$ cat src/rtl/pc_unit.sv
// rtl/pc_unit.sv - MIPS fetch program counter with stall hold and pending redirect buffer
// BOOT -> RUN after reset; HOLD while stalled, buffering the latest redirect for the first unstalled edge.
module pc_unit #(
  parameter int              WIDTH        = 32,
  parameter logic [WIDTH-1:0] RESET_VECTOR = '0,
  parameter logic [WIDTH-1:0] EXC_VECTOR   = WIDTH'(32'h8000_0180),
  parameter int              INC          = 4
) (
  input  logic             clk,
  input  logic             rst,
  input  logic             stall,
  input  logic             branch_taken,
  input  logic [WIDTH-1:0] branch_target,
  input  logic             jump,
  input  logic [25:0]      jump_index,
  input  logic             jr,
  input  logic [WIDTH-1:0] jr_target,
  input  logic             exception,
  output logic [WIDTH-1:0] pc,
  output logic [WIDTH-1:0] pc_plus4,
  output logic             fetch_valid,
  output logic             redirect_pending
);

  typedef enum logic [1:0] {
    BOOT = 2'd0,
    RUN  = 2'd1,
    HOLD = 2'd2
  } state_t;

  localparam int LW = (WIDTH < 28) ? WIDTH : 28;

  state_t           state_q, state_d;
  logic [WIDTH-1:0] pc_q, pc_d;
  logic [WIDTH-1:0] pend_tgt_q, pend_tgt_d;
  logic             pend_q, pend_d;
  logic [WIDTH-1:0] jump_tgt;
  logic [WIDTH-1:0] redir_tgt;
  logic             redir;
  logic [27:0]      jump_low;

  assign pc_plus4 = pc_q + WIDTH'(INC);
  assign jump_low = {jump_index, 2'b00};
  assign jump_tgt[LW-1:0] = jump_low[LW-1:0];

  // Narrow PCs simply keep the low bits of the 28-bit region target.
  generate
    if (WIDTH > 28) begin : g_jump_hi
      assign jump_tgt[WIDTH-1:28] = pc_plus4[WIDTH-1:28];
    end
  endgenerate

  always_comb begin
    redir     = jr | jump | branch_taken;
    redir_tgt = branch_target;
    if (jr) begin
      redir_tgt = jr_target;
    end else if (jump) begin
      redir_tgt = jump_tgt;
    end
  end

  always_comb begin
    state_d    = state_q;
    pc_d       = pc_q;
    pend_d     = pend_q;
    pend_tgt_d = pend_tgt_q;
    case (state_q)
      // Only exception is sampled in BOOT so undriven redirect inputs cannot reach pc.
      BOOT: begin
        if (exception) begin
          pc_d    = EXC_VECTOR;
          state_d = stall ? HOLD : RUN;
        end else begin
          state_d = RUN;
        end
      end
      default: begin
        if (exception) begin
          pc_d       = EXC_VECTOR;
          pend_d     = 1'b0;
          pend_tgt_d = '0;
          state_d    = stall ? HOLD : RUN;
        end else if (!stall) begin
          state_d = RUN;
          pend_d  = 1'b0;
          if (redir) begin
            pc_d = redir_tgt;
          end else if (pend_q) begin
            pc_d = pend_tgt_q;
          end else begin
            pc_d = pc_plus4;
          end
        end else begin
          state_d = HOLD;
          if (redir) begin
            pend_d     = 1'b1;
            pend_tgt_d = redir_tgt;
          end
        end
      end
    endcase
  end

  always_ff @(posedge clk or posedge rst) begin
    if (rst) begin
      state_q    <= BOOT;
      pc_q       <= RESET_VECTOR;
      pend_q     <= 1'b0;
      pend_tgt_q <= '0;
    end else begin
      state_q    <= state_d;
      pc_q       <= pc_d;
      pend_q     <= pend_d;
      pend_tgt_q <= pend_tgt_d;
    end
  end

  assign pc               = pc_q;
  assign fetch_valid      = (state_q == RUN);
  assign redirect_pending = pend_q;

endmodule
$ cat config.mk
export PLATFORM = ihp-sg13g2
export DESIGN_NAME = pc_unit
export DESIGN_NICKNAME = d
export VERILOG_FILES = /design/src/rtl/pc_unit.sv
export SDC_FILE = /design/constraint.sdc
export NUM_CORES = 1
export LEC_CHECK = 0
export ABC_AREA = 0
export BUFFER_PORTS_ARGS = -buffer_cell sg13g2_buf_2
export CORE_UTILIZATION = 57
export CTS_CLUSTER_DIAMETER = 50
export DETAILED_ROUTE_END_ITERATION = 12
export PLACE_DENSITY = 0.85
export SYNTH_ARGS = -nofsm -noshare
export SYNTH_HDL_FRONTEND = slang
export SYNTH_SLANG_ARGS = --single-unit
$ cat constraint.sdc
create_clock -name clk -period 4.7 [get_ports clk]
set_clock_uncertainty 0.2 [all_clocks]
set_input_delay 0.705 -clock clk [delete_from_list [all_inputs] [get_ports clk]]
set_output_delay 0.705 -clock clk [all_outputs]
set_load 0.005 [all_outputs]
==> flow_results.xml, run 1 <==
<?xml version="1.0" encoding="UTF-8"?>
<metrics>
  <group name="status">
    <metric name="outcome" unit="">finished, violations left</metric>
    <metric name="violations_in_the_final_reports" unit="">fanout limit</metric>
  </group>
  <group name="logic_synthesis">
    <metric name="yosys_warnings" unit="">1</metric>
    <metric name="syn-instance-count" unit="">527</metric>
    <metric name="synth-compound-area-share" unit="%">17.5</metric>
    <metric name="synth-simple-area-share" unit="%">20.9</metric>
    <metric name="post_synth_num_cell_types" unit="">30</metric>
    <metric name="synth_area" unit="um2">7840</metric>
    <metric name="synth.avg_cell_area" unit="um2">14.9</metric>
    <metric name="main_combinational_cell_family_by_area_after_synthesis" unit="">simple AND/OR/NAND/NOR gates</metric>
    <metric name="synth_xor_xnor_area_share" unit="%">5.37</metric>
    <metric name="syn-num-nets" unit="">624</metric>
    <metric name="muxShareOfSynthArea" unit="%">7.63</metric>
    <metric name="seq_area_frac_synth" unit="%">41.8</metric>
    <metric name="postSynthRegisterBits" unit="">67</metric>
  </group>
  <group name="power">
    <metric name="power" unit="uW">1500</metric>
    <metric name="vdd_ir_drop_max" unit="uV">2110</metric>
    <metric name="leakagePower" unit="uW">0.281</metric>
    <metric name="power_per_cell_area" unit="nW/um2">154</metric>
  </group>
  <group name="die">
    <metric name="placementRows" unit="">30</metric>
    <metric name="floorplan.initialDensity" unit="%">59.3</metric>
    <metric name="floorplan.io_pins" unit="">163</metric>
    <metric name="floorplan.core_area" unit="um2">13200</metric>
    <metric name="tapcell_cnt" unit="">0</metric>
    <metric name="dieWidth" unit="um">152</metric>
    <metric name="floorplan.die_area" unit="um2">23200</metric>
    <metric name="chipHeight" unit="um">152</metric>
  </group>
  <group name="critical_path">
    <metric name="critical_path.reg2reg.startpoint" unit="">pc[11]</metric>
    <metric name="critical_path_required" unit="ns">3.80</metric>
    <metric name="timing.critical_path.fanout_max" unit="">6</metric>
    <metric name="critical_path_class" unit="">flip-flop to primary output</metric>
    <metric name="setup.worst_path.start" unit="">pc[11]</metric>
    <metric name="end_kind" unit="">primary output</metric>
    <metric name="cp_data_arrival_time" unit="ns">1.92</metric>
    <metric name="cp-start-kind" unit="">flip-flop</metric>
  </group>
  <group name="sta">
    <metric name="fin_crit_sh" unit="%">60.1</metric>
    <metric name="fmax" unit="MHz">354</metric>
    <metric name="timing.final.setup_violations" unit="">0</metric>
    <metric name="slew_headroom" unit="%">84.8</metric>
    <metric name="pins_over_their_fanout_limit" unit="">1</metric>
    <metric name="max_slew.worst_pin.slew" unit="ns">0.381</metric>
    <metric name="shortest_period_the_worst_path_allows" unit="ns">2.82</metric>
    <metric name="whs" unit="ns">0.0882</metric>
    <metric name="final-max-slew-violation-count" unit="">0</metric>
    <metric name="hold_viol_final" unit="">0</metric>
    <metric name="total_neg_setup_slack" unit="ns">0</metric>
    <metric name="rsz0062_at_grt" unit="">false</metric>
  </group>
  <group name="final_layout">
    <metric name="num-fill-cells" unit="">610</metric>
    <metric name="n_antenna_cell" unit="">0</metric>
    <metric name="final-seq-area" unit="um2">3280</metric>
    <metric name="multi_input_area" unit="um2">4040</metric>
    <metric name="flow.area_growth_from_synthesis" unit="%">24.2</metric>
    <metric name="num-nets-final" unit="">806</metric>
    <metric name="layout.cell_area.non_filler" unit="um2">9740</metric>
    <metric name="final_core_utilization" unit="%">73.6</metric>
    <metric name="drive_gt1_share" unit="%">25.4</metric>
  </group>
  <group name="clock_network">
    <metric name="hold_buffers" unit="">0</metric>
    <metric name="cts_root_buffer" unit="">sg13g2_buf_4</metric>
    <metric name="clk_pin_slew_worst_paths" unit="ns">0.03</metric>
    <metric name="ctsResizeCount" unit="">0</metric>
    <metric name="tritoncts" unit="">built</metric>
    <metric name="number_of_setup_buffers_added_after_cts" unit="">0</metric>
    <metric name="worstSkewPairLatency" unit="ns">0.33</metric>
    <metric name="cts_max_path_buffers" unit="">2</metric>
    <metric name="numClockSinks" unit="">67</metric>
    <metric name="h-tree-depth" unit="">4</metric>
    <metric name="numCtsBuffers" unit="">17</metric>
  </group>
  <group name="place">
    <metric name="place_hpwl" unit="mm">16.5</metric>
    <metric name="io_buffers" unit="">162</metric>
    <metric name="gp_routability_congestion" unit="">0.601</metric>
    <metric name="post_dp_cell_area" unit="um2">9280</metric>
  </group>
  <group name="global_routing">
    <metric name="grt_max_degree" unit="">17</metric>
    <metric name="grt_pass1_wl" unit="mm">31.5</metric>
    <metric name="grt_util_all_layers" unit="%">11.8</metric>
    <metric name="first_global_vias" unit="">4752</metric>
    <metric name="number_of_antenna_violations_at_the_first_check_in_global_routing" unit="">0</metric>
    <metric name="globalRoute.totalOverflow" unit="">0</metric>
  </group>
  <group name="drt">
    <metric name="vias" unit="">4509</metric>
    <metric name="wl" unit="mm">20.3</metric>
    <metric name="drt_first_iter_violations" unit="">257</metric>
    <metric name="route.detailed.wl_per_inst" unit="um">28.2</metric>
    <metric name="firstDrtPassIters" unit="">4</metric>
    <metric name="drc_errors" unit="">0</metric>
    <metric name="antenna_left" unit="">0</metric>
    <metric name="via_density_per_instance" unit="">6.26</metric>
  </group>
  <group name="hold_path">
    <metric name="worstHoldStart" unit="">pend_tgt_q[27]</metric>
    <metric name="min-delay-path-class" unit="">flip-flop to flip-flop</metric>
  </group>
  <group name="run">
    <metric name="cap_violations" unit="">0</metric>
  </group>
</metrics>
[Yosys cell counts (all sizes together)]
| master | number | area share (%) |
|---|---|---|
| o21ai | 76 | 8.8 |
| dfrbpq | 67 | 42 |
| nand2 | 56 | 5.2 |
| buf | 48 | 5.0 |
| nor2 | 34 | 3.2 |
| mux2 | 33 | 7.6 |
| nand2b | 32 | 3.7 |
| inv | 25 | 1.7 |
| a21oi | 22 | 2.5 |
| a22oi | 19 | 2.6 |
| xor2 | 17 | 3.1 |
| a221oi | 13 | 2.4 |
| xnor2 | 12 | 2.2 |
| nand3 | 11 | 1.3 |
| nor2b | 11 | 1.3 |
| nand4 | 10 | 1.4 |
| nor3 | 9 | 1.1 |
| and2 | 8 | 0.93 |
| a21o | 7 | 1.1 |
| and4 | 4 | 0.74 |
| or2 | 4 | 0.46 |
| nor4 | 3 | 0.69 |
| and3 | 2 | 0.32 |
| nand3b | 2 | 0.32 |
| or3 | 2 | 0.32 |
[state kept, by name (all words and copies together), names as in the netlist]
| name | flops |
|---|---|
| pc | 32 |
| state_q | 2 |
| redirect_pending | 1 |
| pend_tgt_q | 32 |
[layer usage]
layer / part of all wire [%] / GRT usage (%) / routed length, um
Metal5: 0.064 / 0 / 13
Metal2: 47 / 27.8 / 9630
Metal4: 4.0 / 0.196 / 818
Metal3: 48 / 20.0 / 9820
[cells in the final DEF, fill, tap and decap left out, drive strengths merged]
cell type  count
a21o           7
a21oi         22
a221oi        13
a22oi         19
and2           8
and3           2
and4           4
buf          228
dfrbpq        67
inv           38
mux2          33
nand2         56
nand2b        32
nand3         11
nand3b         2
nand4         10
nor2          34
nor2b         11
nor3           9
nor4           3
o21ai         76
or2            4
or3            2
xnor2         12
xor2          17
[layout make-up]
class,count,share of cell area (%)
Clock buffer,17,4.02
Clock inverter,13,0.726
Inverter,25,1.40
Multi-Input combinational cell,387,41.4
Sequential cell,67,33.7
Timing Repair Buffer,211,18.7
[report_power, final]
part / switching (uW) / total [uW] / internal [uW]
Combinational: 108 / 210 / 102
Sequential: 30.7 / 859 / 828
Clock: 170 / 434 / 265
[worst max-delay path, cell delays in order (launching register included)]
cell and delay, ns:
sg13g2_dfrbpq_1 0.25, sg13g2_nand4_1 0.27, sg13g2_nor4_2 0.37, sg13g2_and3_1 0.27, sg13g2_nand4_1 0.16, sg13g2_xor2_1 0.14
sg13g2_inv_1 0.05, sg13g2_buf_2 0.08
[logic make-up (layout without fill, tap and decap cells)]
family                 after synthesis  after routing
flip-flops                          67             67
AO/OA/AOI/OAI                      137            137
AND/OR/NAND/NOR                    188            188
XOR/XNOR                            29             29
multiplexers                        33             33
buffers and inverters               73            266
[stage by stage]
stage	instances	worst slack, ns
finish	720	1.88
global placement	690	2.32
floorplan	527	2.42
global route	720	1.72
detailed placement	690	2.28
CTS	720	1.89
[path summary, 6_finish.rpt]
| path | to | slack (ns) | cells after the start |
|---|---|---|---|
| setup / recovery | pc_plus4[27] | 1.88 | 7 |
| hold / removal | pend_tgt_q[27] | 0.09 | 2 |
| setup reg to reg | pc[28] | 2.70 | 6 |
| hold reg to reg | pend_tgt_q[27] | 0.09 | 2 |
| max in group asynchronous | pc[18] | 3.01 | 5 |
| min in group asynchronous | pc[1] | 0.51 | 2 |
(Power assumes the default switching activity.)
==> run 2, diff against run 1 <==
ABC_AREA = 1   (was 0)
CORE_UTILIZATION = 52   (was 57)
PLACE_DENSITY = 0.78   (was 0.85)
clock period = 2.9 ns   (was 4.7 ns; I/O delays follow)
==> run 2 against run 1 <==
Effect of this change:
- the run ends with fanout limit, setup timing unresolved
- cell area up 11%
- via count up 21%
- core utilization up 2.2 points
- critical path depth up 18
- sequential power up 64%
- final cell count up 28%
- combinational power up 110%
- non-clock buffer count up 104
- critical path type unchanged
- first-iteration DRC count up 55%
==> flow_results.xml, run 2 <==
<?xml version="1.0" encoding="UTF-8"?>
<metrics>
  <group name="status">
    <metric name="outcome" unit="">finished, violations left</metric>
    <metric name="violations_in_the_final_reports" unit="">fanout limit, setup timing</metric>
  </group>
  <group name="sta">
    <metric name="timing.final.setup_violations" unit="">21</metric>
    <metric name="slew_headroom" unit="%">86.7</metric>
    <metric name="pins_over_their_fanout_limit" unit="">1</metric>
    <metric name="fin_crit_sh" unit="%">117</metric>
    <metric name="fmax" unit="MHz">295</metric>
    <metric name="shortest_period_the_worst_path_allows" unit="ns">3.39</metric>
    <metric name="max_slew.worst_pin.slew" unit="ns">0.334</metric>
    <metric name="rsz0062_at_grt" unit="">true</metric>
    <metric name="final-max-slew-violation-count" unit="">0</metric>
    <metric name="hold_viol_final" unit="">0</metric>
    <metric name="timing.final.ws_setup" unit="ns">-0.486</metric>
    <metric name="whs" unit="ns">0.0850</metric>
  </group>
  <group name="logic_synthesis">
    <metric name="syn-num-nets" unit="">706</metric>
    <metric name="post_synth_num_cell_types" unit="">20</metric>
    <metric name="postSynthRegisterBits" unit="">67</metric>
    <metric name="synthMostInstantiatedCell" unit="">sg13g2_nand2_1</metric>
    <metric name="synth_area" unit="um2">7770</metric>
    <metric name="yosysTopAreaCell" unit="">sg13g2_dfrbpq_1</metric>
    <metric name="seq_area_frac_synth" unit="%">42.2</metric>
    <metric name="ys_top_cells_by_area" unit="">sg13g2_dfrbpq_1 (42%), sg13g2_o21ai_1 (11%), sg13g2_nand2_1 (9.3%), sg13g2_nor2_1 (7.0%), sg13g2_inv_1 (5.3%)</metric>
    <metric name="synth.avg_cell_area" unit="um2">12.8</metric>
    <metric name="synth_flop_cell" unit="">sg13g2_dfrbpq_1</metric>
    <metric name="yosys_warnings" unit="">1</metric>
    <metric name="synth_commonest_cells" unit="">sg13g2_nand2_1 (100), sg13g2_o21ai_1 (90), sg13g2_inv_1 (75), sg13g2_nor2_1 (75), sg13g2_dfrbpq_1 (67)</metric>
    <metric name="synth_top_area_share" unit="%">42.2</metric>
    <metric name="syn-instance-count" unit="">609</metric>
  </group>
  <group name="drt">
    <metric name="firstDrtPassIters" unit="">4</metric>
    <metric name="drc_errors" unit="">0</metric>
    <metric name="drt_first_iter_violations" unit="">398</metric>
    <metric name="wl_metal2" unit="mm">11.2</metric>
    <metric name="wl" unit="mm">23.2</metric>
    <metric name="via_density_per_instance" unit="">5.92</metric>
    <metric name="dr_wl_metal4" unit="mm">2.13</metric>
    <metric name="routed-wl-metal3" unit="mm">9.88</metric>
    <metric name="antenna_left" unit="">0</metric>
    <metric name="route.detailed.wl_per_inst" unit="um">25.3</metric>
    <metric name="vias" unit="">5439</metric>
  </group>
  <group name="critical_path">
    <metric name="timing.critical_path.fanout_max" unit="">4</metric>
    <metric name="cp_top_family" unit="">buffers and inverters</metric>
    <metric name="critical_path_required" unit="ns">2.27</metric>
    <metric name="critical_path_class" unit="">flip-flop to primary output</metric>
    <metric name="cp-start-kind" unit="">flip-flop</metric>
    <metric name="crit_path_frequent_cell" unit="">sg13g2_buf_1</metric>
    <metric name="critical_path_buf_inv_count" unit="">18</metric>
    <metric name="cp_slowest_cell" unit="">sg13g2_dfrbpq_1</metric>
    <metric name="setup.worst_path.start" unit="">pc[2]</metric>
    <metric name="cp_data_arrival_time" unit="ns">2.75</metric>
    <metric name="reg2reg_setup_slack" unit="ns">-0.10</metric>
    <metric name="critical_path.reg2reg.startpoint" unit="">pc[2]</metric>
    <metric name="cp_slowest_stage_delay" unit="ns">0.18</metric>
    <metric name="reg2reg_to" unit="">pc[30]</metric>
    <metric name="worstRegToRegCells" unit="">22</metric>
    <metric name="end_kind" unit="">primary output</metric>
  </group>
  <group name="final_layout">
    <metric name="drive_gt1_share" unit="%">25.9</metric>
    <metric name="layout.cell_area.non_filler" unit="um2">10800</metric>
    <metric name="final-seq-area" unit="um2">3280</metric>
    <metric name="flow.area_growth_from_synthesis" unit="%">39.4</metric>
    <metric name="num-nets-final" unit="">1005</metric>
    <metric name="layout_commonest_cell" unit="">sg13g2_buf_2</metric>
    <metric name="final_core_utilization" unit="%">75.8</metric>
    <metric name="final_cell_mix" unit="">sg13g2_buf_2 (179), sg13g2_buf_1 (128), sg13g2_o21ai_1 (90)</metric>
    <metric name="num-fill-cells" unit="">646</metric>
    <metric name="multi_input_area" unit="um2">3900</metric>
    <metric name="n_antenna_cell" unit="">0</metric>
    <metric name="post_layout_nonfiller_instances" unit="">919</metric>
  </group>
  <group name="die">
    <metric name="floorplan.core_area" unit="um2">14300</metric>
    <metric name="placementRows" unit="">31</metric>
    <metric name="floorplan.initialDensity" unit="%">54.4</metric>
    <metric name="chipHeight" unit="um">157</metric>
    <metric name="dieWidth" unit="um">157</metric>
    <metric name="floorplan.die_area" unit="um2">24700</metric>
    <metric name="tapcell_cnt" unit="">0</metric>
    <metric name="floorplan.io_pins" unit="">163</metric>
  </group>
  <group name="place">
    <metric name="io_buffers" unit="">162</metric>
    <metric name="place_hpwl" unit="mm">16.5</metric>
    <metric name="numPlacedInstances" unit="">799</metric>
    <metric name="post_dp_cell_area" unit="um2">9440</metric>
    <metric name="gp_routability_congestion" unit="">0.584</metric>
  </group>
  <group name="global_routing">
    <metric name="grt_pass1_wl" unit="mm">32.8</metric>
    <metric name="number_of_antenna_violations_at_the_first_check_in_global_routing" unit="">0</metric>
    <metric name="grt_util_metal4" unit="%">0.680</metric>
    <metric name="first_global_vias" unit="">5090</metric>
    <metric name="grt.busiest_layer" unit="">Metal2</metric>
    <metric name="grt_util_all_layers" unit="%">11.6</metric>
    <metric name="grt_max_degree" unit="">17</metric>
    <metric name="globalRoute.totalOverflow" unit="">0</metric>
    <metric name="global_routing_usage_on_metal2" unit="%">29.5</metric>
    <metric name="grt_util_metal3" unit="%">17.7</metric>
  </group>
  <group name="clock_network">
    <metric name="cts_root_buffer" unit="">sg13g2_buf_4</metric>
    <metric name="numCtsBuffers" unit="">17</metric>
    <metric name="tritoncts" unit="">built</metric>
    <metric name="worstSkewPairLatency" unit="ns">0.33</metric>
    <metric name="h-tree-depth" unit="">4</metric>
    <metric name="clk_pin_slew_worst_paths" unit="ns">0.03</metric>
    <metric name="numClockSinks" unit="">67</metric>
    <metric name="cts_max_path_buffers" unit="">2</metric>
  </group>
  <group name="hold_path">
    <metric name="min-delay-path-class" unit="">input port to flip-flop</metric>
    <metric name="hold_path_depth" unit="">3</metric>
    <metric name="worstHoldStart" unit="">stall</metric>
    <metric name="end_point_of_the_worst_hold_path" unit="">state_q[1]</metric>
  </group>
  <group name="power">
    <metric name="power_per_cell_area" unit="nW/um2">236</metric>
    <metric name="vdd_ir_drop_max" unit="uV">4860</metric>
    <metric name="leakagePower" unit="uW">0.295</metric>
  </group>
  <group name="run">
    <metric name="cap_violations" unit="">0</metric>
  </group>
</metrics>
[run 2: worst register-to-register path, delay by kind of cell (launching register included)]
kind                   cells  stage delay (ns)
and+or+nand+nor           15             1.73
DFF                        1             0.18
AOI/OAI and AO/OA          1             0.13
buffers and inverters      6             0.62
[run 2: worst max path at each step]
stage	slack, ns	endpoint	cells after the start
final	-0.49	pc_plus4[14]	25
after global placement	0.10	pc_plus4[31]	15
after detailed placement	-0.003	pc_plus4[31]	15
after CTS	-0.17	pc_plus4[31]	16
after global routing	-0.69	pc_plus4[14]	25
after floorplan	-0.12	pc_plus4[31]	14
[run 2: cell type report]
type | instances | share of cell area (%)
Timing Repair Buffer | 315 | 25.5
Clock inverter | 13 | 0.653
Sequential cell | 67 | 30.3
Clock buffer | 17 | 3.62
Inverter | 75 | 3.88
Multi-Input combinational cell | 432 | 36.0
[run 2: where the power goes]
group | total, uW | internal, uW | switching [uW]
Sequential | 1410 | 1360 | 40.0
Clock | 708 | 429 | 279
Combinational | 449 | 193 | 256
[run 2: metal layers]
layer	part of all wire [%]	vias up
Metal4	9.2	0
Metal5	0	-
Metal3	43	290
Metal2	48	2504
Metal1	-	2645
[run 2: cell families after synthesis]
| logic type | synth area share [%] |
|---|---|
| AO/OA/AOI/OAI | 19.8 |
| flip-flops | 42.2 |
| buffers and inverters | 8.61 |
| XOR/XNOR | 2.80 |
| AND/OR/NAND/NOR | 26.6 |
[run 2: per-stage QoR]
| step | setup TNS (ns) | setup WS [ns] | power [uW] |
|---|---|---|---|
| after global placement | 0 | 0.104 | 1810 |
| after global routing | -12.31 | -0.690 | 2660 |
| after floorplan | -0.241 | -0.120 | 1620 |
| after CTS | -1.11 | -0.174 | 2540 |
| after detailed placement | -0.00329 | -0.00329 | 1820 |
| final | -6.16 | -0.486 | 2560 |
[run 2: what timing repair did]
action,CTS,global route
hold buffers,0,0
setup buffers,60,78
pin swaps,10,22
endpoints found under the setup margin,5,22
resized for setup,6,58
==> run 3, diff against run 2 <==
SKIP_CTS_REPAIR_TIMING = 1   (was unset)
==> run 3 against run 2 <==
Effect of this change:
- the run still ends with fanout limit, setup timing unresolved
- via count fell by 3.0%
- final cell count fell by 1.5%
- routed wire length fell by 4.1%
- register-to-register slack improved by 0.11 ns
- power fell by 1.1%
- first-iteration DRC count fell by 1.8%
- sequential share of layout area rose by 0.78 points
- worst hold slack improved by 0.0014 ns
- critical endpoint is now pc_plus4[11]
==> flow_results.xml, run 3 (synthesis results as in run 2) <==
<?xml version="1.0" encoding="UTF-8"?>
<metrics>
  <group name="critical_path">
    <metric name="timing.critical_path.fanout_max" unit="">3</metric>
    <metric name="reg2reg_setup_slack" unit="ns">0.01</metric>
    <metric name="worstRegToRegCells" unit="">28</metric>
    <metric name="reg2reg_to" unit="">pc[11]</metric>
    <metric name="cp_slowest_stage_delay" unit="ns">0.22</metric>
    <metric name="critical_path_class" unit="">flip-flop to primary output</metric>
    <metric name="critical_path_required" unit="ns">2.27</metric>
    <metric name="end_kind" unit="">primary output</metric>
    <metric name="critical_path.reg2reg.startpoint" unit="">pc[3]</metric>
    <metric name="cp_data_arrival_time" unit="ns">2.69</metric>
    <metric name="cp_slowest_cell" unit="">sg13g2_nand4_1</metric>
    <metric name="cp-start-kind" unit="">flip-flop</metric>
    <metric name="crit_path_frequent_cell" unit="">sg13g2_buf_1</metric>
  </group>
  <group name="drt">
    <metric name="route.detailed.wl_per_inst" unit="um">24.6</metric>
    <metric name="antenna_left" unit="">0</metric>
    <metric name="vias" unit="">5275</metric>
    <metric name="drc_errors" unit="">0</metric>
    <metric name="wl" unit="mm">22.3</metric>
    <metric name="firstDrtPassIters" unit="">4</metric>
    <metric name="via_density_per_instance" unit="">5.83</metric>
    <metric name="drt_first_iter_violations" unit="">391</metric>
  </group>
  <group name="global_routing">
    <metric name="grt_util_metal4" unit="%">0.110</metric>
    <metric name="grt_util_all_layers" unit="%">10.9</metric>
    <metric name="globalRoute.totalOverflow" unit="">0</metric>
    <metric name="first_global_vias" unit="">4799</metric>
    <metric name="number_of_antenna_violations_at_the_first_check_in_global_routing" unit="">0</metric>
    <metric name="global_routing_usage_on_metal2" unit="%">27.3</metric>
    <metric name="grt_util_metal3" unit="%">17.1</metric>
    <metric name="grt.busiest_layer" unit="">Metal2</metric>
    <metric name="grt_pass1_wl" unit="mm">30.8</metric>
    <metric name="grt_max_degree" unit="">17</metric>
  </group>
  <group name="status">
    <metric name="violations_in_the_final_reports" unit="">fanout limit, setup timing</metric>
    <metric name="outcome" unit="">finished, violations left</metric>
  </group>
  <group name="final_layout">
    <metric name="n_antenna_cell" unit="">0</metric>
    <metric name="drive_gt1_share" unit="%">23.3</metric>
    <metric name="num-fill-cells" unit="">682</metric>
    <metric name="layout_commonest_cell" unit="">sg13g2_buf_2</metric>
    <metric name="final_cell_mix" unit="">sg13g2_buf_2 (169), sg13g2_buf_1 (129), sg13g2_nand2_1 (96)</metric>
    <metric name="num-nets-final" unit="">991</metric>
    <metric name="flow.area_growth_from_synthesis" unit="%">35.9</metric>
    <metric name="layout.cell_area.non_filler" unit="um2">10600</metric>
    <metric name="post_layout_nonfiller_instances" unit="">905</metric>
  </group>
  <group name="sta">
    <metric name="slew_headroom" unit="%">86.5</metric>
    <metric name="hold_viol_final" unit="">0</metric>
    <metric name="fmax" unit="MHz">301</metric>
    <metric name="pins_over_their_fanout_limit" unit="">1</metric>
    <metric name="rsz0062_at_grt" unit="">true</metric>
    <metric name="final-max-slew-violation-count" unit="">0</metric>
    <metric name="timing.final.ws_setup" unit="ns">-0.421</metric>
    <metric name="fin_crit_sh" unit="%">115</metric>
    <metric name="shortest_period_the_worst_path_allows" unit="ns">3.32</metric>
    <metric name="max_slew.worst_pin.slew" unit="ns">0.340</metric>
    <metric name="timing.final.setup_violations" unit="">18</metric>
  </group>
  <group name="hold_path">
    <metric name="worstHoldStart" unit="">stall</metric>
    <metric name="hold_path_depth" unit="">3</metric>
    <metric name="min-delay-path-class" unit="">input port to flip-flop</metric>
    <metric name="end_point_of_the_worst_hold_path" unit="">state_q[1]</metric>
  </group>
  <group name="place">
    <metric name="post_dp_cell_area" unit="um2">9440</metric>
    <metric name="io_buffers" unit="">162</metric>
    <metric name="numPlacedInstances" unit="">799</metric>
    <metric name="place_hpwl" unit="mm">16.5</metric>
    <metric name="gp_routability_congestion" unit="">0.584</metric>
  </group>
  <group name="power">
    <metric name="leakagePower" unit="uW">0.301</metric>
    <metric name="vdd_ir_drop_max" unit="uV">5600</metric>
    <metric name="power_per_cell_area" unit="nW/um2">240</metric>
  </group>
  <group name="clock_network">
    <metric name="cts_root_buffer" unit="">sg13g2_buf_4</metric>
    <metric name="tritoncts" unit="">built</metric>
    <metric name="numCtsBuffers" unit="">17</metric>
    <metric name="clk_pin_slew_worst_paths" unit="ns">0.03</metric>
    <metric name="numClockSinks" unit="">67</metric>
    <metric name="h-tree-depth" unit="">4</metric>
    <metric name="cts_max_path_buffers" unit="">2</metric>
    <metric name="worstSkewPairLatency" unit="ns">0.33</metric>
  </group>
  <group name="die">
    <metric name="tapcell_cnt" unit="">0</metric>
    <metric name="floorplan.initialDensity" unit="%">54.4</metric>
    <metric name="floorplan.io_pins" unit="">163</metric>
    <metric name="floorplan.core_area" unit="um2">14300</metric>
    <metric name="placementRows" unit="">31</metric>
    <metric name="chipHeight" unit="um">157</metric>
    <metric name="dieWidth" unit="um">157</metric>
    <metric name="floorplan.die_area" unit="um2">24700</metric>
  </group>
  <group name="run">
    <metric name="cap_violations" unit="">0</metric>
  </group>
</metrics>
-- run 3: changes by cell type in the layout (fill, tap and decap cells not counted), sizes merged --
cell and change:
buf -14
-- run 3: area by class of cell --
class,count,area (um2),area share [%]
multi-input combinational,432,3860,36.6
sequential,67,3280,31.1
timing repair buffer,301,2540,24.0
inverter,75,415,3.93
clock buffer,17,392,3.71
clock inverter,13,70.8,0.670
-- run 3: worst max-delay path by stage --
stage / start / endpoint / slack [ns] / depth (start not counted)
floorplan: pc[2] / pc_plus4[31] / -0.12 / 14
global placement: pc[4] / pc_plus4[31] / 0.10 / 15
detailed placement: pc[4] / pc_plus4[31] / -0.003 / 15
CTS: pc[4] / pc_plus4[31] / -0.39 / 15
global route: pc[2] / pc_plus4[9] / -0.68 / 27
finish: pc[3] / pc_plus4[11] / -0.42 / 27
-- run 3: where the power goes --
part           total (uW)  internal, uW  switching, uW
logic                 424           177            247
clock network         706           429            277
registers            1400          1360           38.7
-- run 3: critical path: cells and delay by family (launching register included) --
family | cells | cell delay (ns)
AND/OR/NAND/NOR | 4 | 0.53
flip-flops | 1 | 0.18
buffers and inverters | 22 | 1.58
AO/OA/AOI/OAI | 1 | 0.07
-- run 3: stage by stage --
| stage | total power [uW] | TNS, ns | setup WS (ns) | utilization [%] | hold slack, ns |
|---|---|---|---|---|---|
| global route | 2630 | -10.88 | -0.684 | 74.0 | 0.0688 |
| CTS | 2530 | -1.43 | -0.387 | 69.3 | 0.0721 |
| global placement | 1810 | 0 | 0.104 | 66.1 | 0.0768 |
| floorplan | 1620 | -0.241 | -0.120 | - | 0.0680 |
| detailed placement | 1820 | -0.00329 | -0.00329 | 66.1 | 0.0811 |
| finish | 2530 | -4.57 | -0.421 | 74.0 | 0.0865 |
-- run 3: routing by layer --
layer / up-vias / routed length (um)
Metal1: 2617 / -
Metal2: 2406 / 10900
Metal3: 250 / 9590
Metal4: 2 / 1720
Metal5: - / 37
